<file path="config.mk">
export PLATFORM = asap7
export DESIGN_NAME = word_byte_serializer
export DESIGN_NICKNAME = d
export VERILOG_FILES = /design/src/rtl/word_byte_serializer_pkg.sv /design/src/rtl/word_byte_serializer.sv
export SDC_FILE = /design/constraint.sdc
export NUM_CORES = 1
export LEC_CHECK = 0
export ABC_AREA = 1
export BUFFER_PORTS_ARGS = -buffer_cell BUFx2_ASAP7_75t_R
export CORE_MARGIN = 2.5
export CORE_UTILIZATION = 57
export CORNER = BC
export CTS_CLUSTER_DIAMETER = 40
export DETAILED_ROUTE_END_ITERATION = 7
export PLACE_DENSITY = 0.92
export SYNTH_ARGS = -nofsm -noshare
export SYNTH_HDL_FRONTEND = slang
export SYNTH_SLANG_ARGS = --single-unit
</file>
<file path="constraint.sdc">
# times in ps, capacitances in fF
create_clock -name clk -period 295 [get_ports clk]
set_input_delay 29.5 -clock clk [delete_from_list [all_inputs] [get_ports clk]]
set_output_delay 29.5 -clock clk [all_outputs]
set_load 5 [all_outputs]
</file>
<file path="src/rtl/word_byte_serializer_pkg.sv">
// word_byte_serializer_pkg: state encoding, datapath widths and the byte-select helper
// shared by the word-to-byte serializer.
package word_byte_serializer_pkg;

    localparam int BYTE_W = 8;
    localparam int WORD_W = 16;

    // 2'd3 is never produced and falls back to IDLE in the FSM
    typedef enum logic [1:0] {
        IDLE   = 2'd0,
        FIRST  = 2'd1,
        SECOND = 2'd2
    } state_e;

    function automatic logic [BYTE_W-1:0] pick_byte(input logic [WORD_W-1:0] w, input logic hi);
        return hi ? w[WORD_W-1:BYTE_W] : w[BYTE_W-1:0];
    endfunction

endpackage

</file>
<file path="src/rtl/word_byte_serializer.sv">
// word_byte_serializer: takes one 16-bit word per handshake and emits its two bytes
// back-to-back on an 8-bit valid/ready stream, counting completed words.
module word_byte_serializer
    import word_byte_serializer_pkg::*;
#(
    parameter bit LOW_FIRST = 1'b1,
    parameter int CNT_W     = 8
) (
    input  logic              clk,
    input  logic              rst_n,
    input  logic              in_valid,
    output logic              in_ready,
    input  logic [WORD_W-1:0] in_word,
    output logic              out_valid,
    input  logic              out_ready,
    output logic [BYTE_W-1:0] out_byte,
    output logic              out_last,
    output logic [CNT_W-1:0]  word_cnt
);

    state_e            state_q;
    logic [WORD_W-1:0] word_q;
    logic [BYTE_W-1:0] byte_q;
    logic              last_q;
    logic              valid_q;
    logic [CNT_W-1:0]  cnt_q;
    logic              done;
    logic              load;

    // in_ready is the only combinational path: a word may enter on the same edge the second byte leaves
    assign done     = (state_q == SECOND) && out_ready;
    assign in_ready = (state_q == IDLE) || done;
    assign load     = in_valid && in_ready;

    always_ff @(posedge clk) begin
        if (!rst_n) begin
            state_q <= IDLE;
            word_q  <= '0;
            byte_q  <= '0;
            last_q  <= 1'b0;
            valid_q <= 1'b0;
            cnt_q   <= '0;
        end else begin
            if (done)
                cnt_q <= cnt_q + CNT_W'(1);
            if (load) begin
                state_q <= FIRST;
                word_q  <= in_word;
                byte_q  <= pick_byte(in_word, !LOW_FIRST);
                last_q  <= 1'b0;
                valid_q <= 1'b1;
            end else if (state_q == FIRST && out_ready) begin
                state_q <= SECOND;
                byte_q  <= pick_byte(word_q, LOW_FIRST);
                last_q  <= 1'b1;
            end else if (done || !(state_q inside {IDLE, FIRST, SECOND})) begin
                state_q <= IDLE;
                last_q  <= 1'b0;
                valid_q <= 1'b0;
            end
        end
    end

    assign out_valid = valid_q;
    assign out_byte  = byte_q;
    assign out_last  = last_q;
    assign word_cnt  = cnt_q;

endmodule

</file>
==> flow_summary_export.csv, run 1 <==
group,metric,value,unit
outcome,run_status,"completed",
timing,finalClockSkew,3.85,ps
power_and_ir_drop,switchingPower,0.0902,mW
setup_path,cp_data_required_time,324,ps
clock_tree,path_clk_slew,36,ps
clock_tree,cts-buffers-inserted,3,
placed_design,place_hpwl,339,um
setup_path,start_kind,"register",
power_and_ir_drop,peakVddDrop,7.74,mV
synthesis,synth_top_area_share,40.3,%
grt,track_usage,4.27,%
setup_path,arrival,241,ps
drt,drc,0,
clock_tree,clockRootBuffer,"BUFx2",
power_and_ir_drop,p_seq_share,47.5,%
drt,dr.pass1.iters,2,
floorplan,core_area,31.2,um2
timing,drv_slew,0,
timing,setup_viol,0,
drt,wirelength,402,um
final_layout,diodes,0,
setup_path,path_class,"reg -> reg",
final_layout,finalInstanceArea,23.6,um2
floorplan,die_w,10.9,um
worst_hold_path,hold_path.class,"in -> reg",
final_layout,fin_nets,213,
power_and_ir_drop,power.internal,0.236,mW
worst_hold_path,whs_path_depth,3,
timing,fmax,4710,MHz
final_layout,final_common_cell,"BUFx2",
timing,setup_tns,0,ps
final_layout,area_delta_synth_final,21.0,%
floorplan,dieArea,118,um2
synthesis,syn_nets,176,
job,maxCapViolCount,0,
drt,wl_per_cell,1.73,um
timing,rsz0062_at_grt,"no",
floorplan,io_pins,39,
synthesis,avgSynthCellArea,0.125,um2
synthesis,ys_seq_elements,27,
timing,tightest_slew,93.5,ps
final_layout,final_layout_size_suffix_gt1_share,30.7,%
setup_path,cp-end-kind,"register",
power_and_ir_drop,p_leak,12.9,nW
drt,vias,1331,
placed_design,place_congestion,0.462,
synthesis,ys_types,19,
placed_design,port_buffers,38,
floorplan,num_rows,20,
grt,grt_max_degree,28,
synthesis,synth_area,19.5,um2
clock_tree,cts_buffer_depth,2,
placed_design,dpl_cell_area,23.0,um2
grt,grt_pass1_wl,667,um
clock_tree,clock_sink_count,27,
timing,hold_ws,3.36,ps
clock_tree,insertion_delay,39,ps
power_and_ir_drop,powerDensity,13800,nW/um2
timing,hold_viol_final,0,
drt,drt_iter0_markers,38,
floorplan,die_y,10.9,um
grt,grt_pass1_vias,1457,
drt,via_per_inst,5.74,
clock_tree,h-tree-depth,1,
power_and_ir_drop,p_total,0.326,mW
final_layout,final_util,75.7,%
timing,fin_ws,82.9,ps
placed_design,post-place-ws,87.0,ps
clock_tree,cts_setup_buffers,0,
synthesis,yosys-top-cells-area,"DFFHQNx1 (40%), NOR2x1 (10%), AOI211x1 (9.0%), AO21x1 (8.5%), INVx1 (5.8%)",
clock_tree,cts_tree,"built",
setup_path,worstPathMaxFanout,27,
floorplan,start_util,62.6,%
final_layout,instances_no_fill,232,
setup_path,ff2ff_path_depth,5,
timing,slew_headroom,70.8,%
clock_tree,hold_buffers,0,
timing,period_share,71.9,%
power_and_ir_drop,p_comb_share,20.4,%
grt,overflow,0,
power_and_ir_drop,power_frac_clock,32.1,%
drt,ant_nets,0,
timing,period_needed,212,ps
synthesis,netlist_instances,156,
power_and_ir_drop,swShare,27.6,%
synthesis,yosysSeqAreaShare,40.3,%
final_layout,mostFrequentLayoutCells,"BUFx2 (41), DFFHQNx1 (27), INVx1 (26)",
clock_tree,ctsResizeCount,0,
synthesis,yosys_warnings,1,
synthesis,yosys.area.top_type,"DFFHQNx1",
placed_design,dpl.cell_count,228,
synthesized netlist by cell type:
master	instances
NAND2x1	12
BUFx3	1
AO21x1	19
OA211x2	1
NOR2x1	23
OAI21x1	4
DFFHQNx1	27
NOR3x1	2
OA21x2	1
BUFx4f	1
AOI211x1	10
AOI21x1	5
AND2x2	12
XOR2x2	1
INVx1	26
NOR2x2	2
BUFx2	4
AND3x1	4
AND4x1	1
final timing paths:
check                    from          end  slack (ps)
setup reg to reg   state_q[0]  out_byte[6]          83
setup / recovery   state_q[0]  out_byte[6]          83
hold reg to reg   out_byte[4]  out_byte[4]          50
hold / removal     in_word[5]  out_byte[5]           3
cells by family after synthesis:
logic type      after synthesis  share of synthesized area, %
buf+inv                      32                          8.36
xor+xnor                      1                         0.822
simple gates                 56                          26.5
compound gates               40                          24.0
flops                        27                          40.3
power groups by stage:
stage	Sequential, mW	Combinational, mW	Clock (mW)
2_1_floorplan	0.159	0.0530	0
3_3_place_gp	0.160	0.0660	0
3_5_place_dp	0.160	0.0671	0
4_1_cts	0.155	0.0673	0.105
5_1_grt	0.156	0.0699	0.108
6_report	0.155	0.0665	0.105
state kept, by name (all words and copies together) (netlist names):
name,count
word_q,8
out_byte,8
out_valid,1
word_cnt,8
state_q,2
critical path: stages, from the launching register on:
cell	delay, ps
DFFHQNx1	54
OAI21x1	20
NOR2x2	42
NOR2x2	45
AO21x1	27
NOR2x1	8
final cells by class:
cell class,instances,area [um2]
clock buffer,4,0.656
fill,166,7.58
inverter,26,1.14
multi-input combinational,97,10.0
sequential,27,7.87
tap,40,1.17
timing repair buffer,38,2.77
metal layers:
| metal | up-vias | track usage [%] | wire length, um |
|---|---|---|---|
| M1 | 566 | - | - |
| M5 | 0 | 2.27 | 33 |
| M7 | - | 0 | 0 |
| M4 | 28 | 2.52 | 39 |
| M6 | 0 | 0 | 0 |
| M3 | 60 | 8.90 | 194 |
| M2 | 677 | 7.15 | 134 |
Power figures use the tool's default switching activity.
==> run 2, diff against run 1 <==
CORE_UTILIZATION = 53   (was 57)
PLACE_DENSITY = 0.87   (was 0.92)
clock period = 220 ps   (was 295 ps; I/O delays follow)
==> flow_summary_export.csv, run 2 (same netlist as run 1, synthesis figures left out) <==
group,metric,value,unit
drt,dr.pass1.iters,2,
clock_tree,path_clk_slew,37,ps
setup_path,ff2ff_path_depth,5,
setup_path,arrival,219,ps
power_and_ir_drop,peakVddDrop,5.67,mV
grt,grt_max_degree,17,
drt,wl_per_cell,1.69,um
worst_hold_path,hold_path.class,"in -> reg",
final_layout,fin_nets,222,
clock_tree,h-tree-depth,1,
clock_tree,insertion_delay,39,ps
grt,grtUsagem2,7.70,%
setup_path,cp-end-kind,"register",
final_layout,final_common_cell,"BUFx2",
power_and_ir_drop,p_leak,13.4,nW
placed_design,port_buffers,38,
power_and_ir_drop,p_seq_share,47.0,%
timing,finalClockSkew,4.15,ps
power_and_ir_drop,power_frac_clock,31.6,%
grt,overflow,0,
timing,hold_viol_final,0,
timing,slew_headroom,75.2,%
placed_design,dpl_cell_area,23.2,um2
clock_tree,clock_sink_count,27,
power_and_ir_drop,powerDensity,18100,nW/um2
setup_path,reg2reg_from,"state_q[0]",
timing,rsz0062_at_grt,"no",
worst_hold_path,hp-start,"in_word[14]",
drt,vias,1389,
final_layout,mostFrequentLayoutCells,"BUFx2 (49), DFFHQNx1 (27), INVx1 (26)",
setup_path,r2r_slack,29,ps
clock_tree,clockRootBuffer,"BUFx2",
job,maxCapViolCount,0,
final_layout,diodes,0,
final_layout,area_delta_synth_final,25.0,%
grt,use_m4,2.29,%
timing,setup_viol,0,
timing,drv_slew,0,
worst_hold_path,hold_path_end,"word_q[14]",
drt,ant_nets,0,
setup_path,start_kind,"register",
floorplan,start_util,57.4,%
setup_path,timing.rr.end,"out_byte[6]",
grt,grt_use_m3,8.77,%
timing,fmax,5250,MHz
power_and_ir_drop,power.internal,0.320,mW
grt,grt_pass1_wl,665,um
worst_hold_path,whs_path_depth,3,
final_layout,final_layout_size_suffix_gt1_share,33.8,%
drt,drt_iter0_markers,80,
floorplan,core_area,34.0,um2
placed_design,place_hpwl,333,um
placed_design,post-place-ws,35.4,ps
power_and_ir_drop,p_comb_share,21.5,%
outcome,run_status,"completed",
timing,hold_ws,6.99,ps
clock_tree,cts_tree,"built",
timing,period_share,86.6,%
clock_tree,cts-buffers-inserted,3,
setup_path,cp_data_required_time,249,ps
floorplan,die_w,11.1,um
final_layout,finalInstanceArea,24.4,um2
timing,period_needed,191,ps
drt,via_per_inst,5.72,
final_layout,regArea,7.87,um2
placed_design,place_congestion,0.497,
final_layout,multi_input_area,10.0,um2
setup_path,worstPathMaxFanout,16,
clock_tree,cts_setup_buffers,0,
grt,track_usage,4.19,%
clock_tree,cts_buffer_depth,2,
floorplan,dieArea,123,um2
setup_path,path_class,"reg -> reg",
drt,drc,0,
final_layout,n_fill_cell,170,
timing,fin_ws,29.5,ps
timing,tightest_slew,79.5,ps
drt,wirelength,411,um
floorplan,io_pins,39,
power_and_ir_drop,swShare,27.6,%
floorplan,num_rows,21,
grt,grt_pass1_vias,1386,
floorplan,die_y,11.1,um
power_and_ir_drop,switchingPower,0.122,mW
timing,setup_tns,0,ps
grt,grt-busiest-layer,"M3",
[run 2: how the worst max path moves through the flow]
| stage | startpoint | end | slack [ps] |
|---|---|---|---|
| floorplan | state_q[1] | word_cnt[0] | 44 |
| global placement | state_q[1] | word_q[9] | 41 |
| detailed placement | state_q[1] | word_q[9] | 35 |
| CTS | state_q[0] | out_byte[6] | 33 |
| global route | state_q[0] | out_byte[2] | 23 |
| finish | state_q[0] | out_byte[6] | 29 |
[run 2: power groups by stage]
stage | clock network (mW) | logic, mW | registers, mW
4_1_cts | 0.141 | 0.0955 | 0.208
6_report | 0.140 | 0.0950 | 0.208
2_1_floorplan | 0 | 0.0710 | 0.214
3_3_place_gp | 0 | 0.0902 | 0.214
5_1_grt | 0.145 | 0.0996 | 0.209
3_5_place_dp | 0 | 0.0922 | 0.215
[run 2: layout make-up]
| type | instances | area share, % |
|---|---|---|
| inverters | 26 | 4.66 |
| multi-input cells | 97 | 41.0 |
| flip-flops and latches | 27 | 32.3 |
| well taps | 42 | 5.02 |
| clock buffers | 4 | 2.69 |
| repair buffers | 47 | 14.3 |
[run 2: what timing repair did]
| action | in CTS | in global routing |
|---|---|---|
| hold buffers | 8 | 0 |
| gates resized for setup | 0 | 0 |
| endpoints found under the setup margin | 0 | 0 |
| hold endpoints to repair | 8 | 0 |
[run 2: critical path: stages (launching register included)]
cell and delay [ps]:
DFFHQNx1 54, OAI21x1 20, NOR2x2 29, NOR2x2 37, AO21x1 27, NOR2x1 8
[run 2: per-layer routing]
layer  wire [um]  vias to the layer above
M6             0                        0
M5            27                        0
M2           139                      690
M7             0                        -
M3           203                       91
M1             -                      584
M4            42                       24
[run 2: stage by stage]
| step | power (mW) | cells | util [%] |
|---|---|---|---|
| 6_report | 0.442 | 243 | 71.8 |
| 5_1_grt | 0.453 | 243 | 71.8 |
| 4_1_cts | 0.444 | 243 | 71.8 |
| 3_5_place_dp | 0.307 | 231 | 68.2 |
| 3_3_place_gp | 0.305 | 231 | 68.2 |
| 2_1_floorplan | 0.285 | 156 | - |
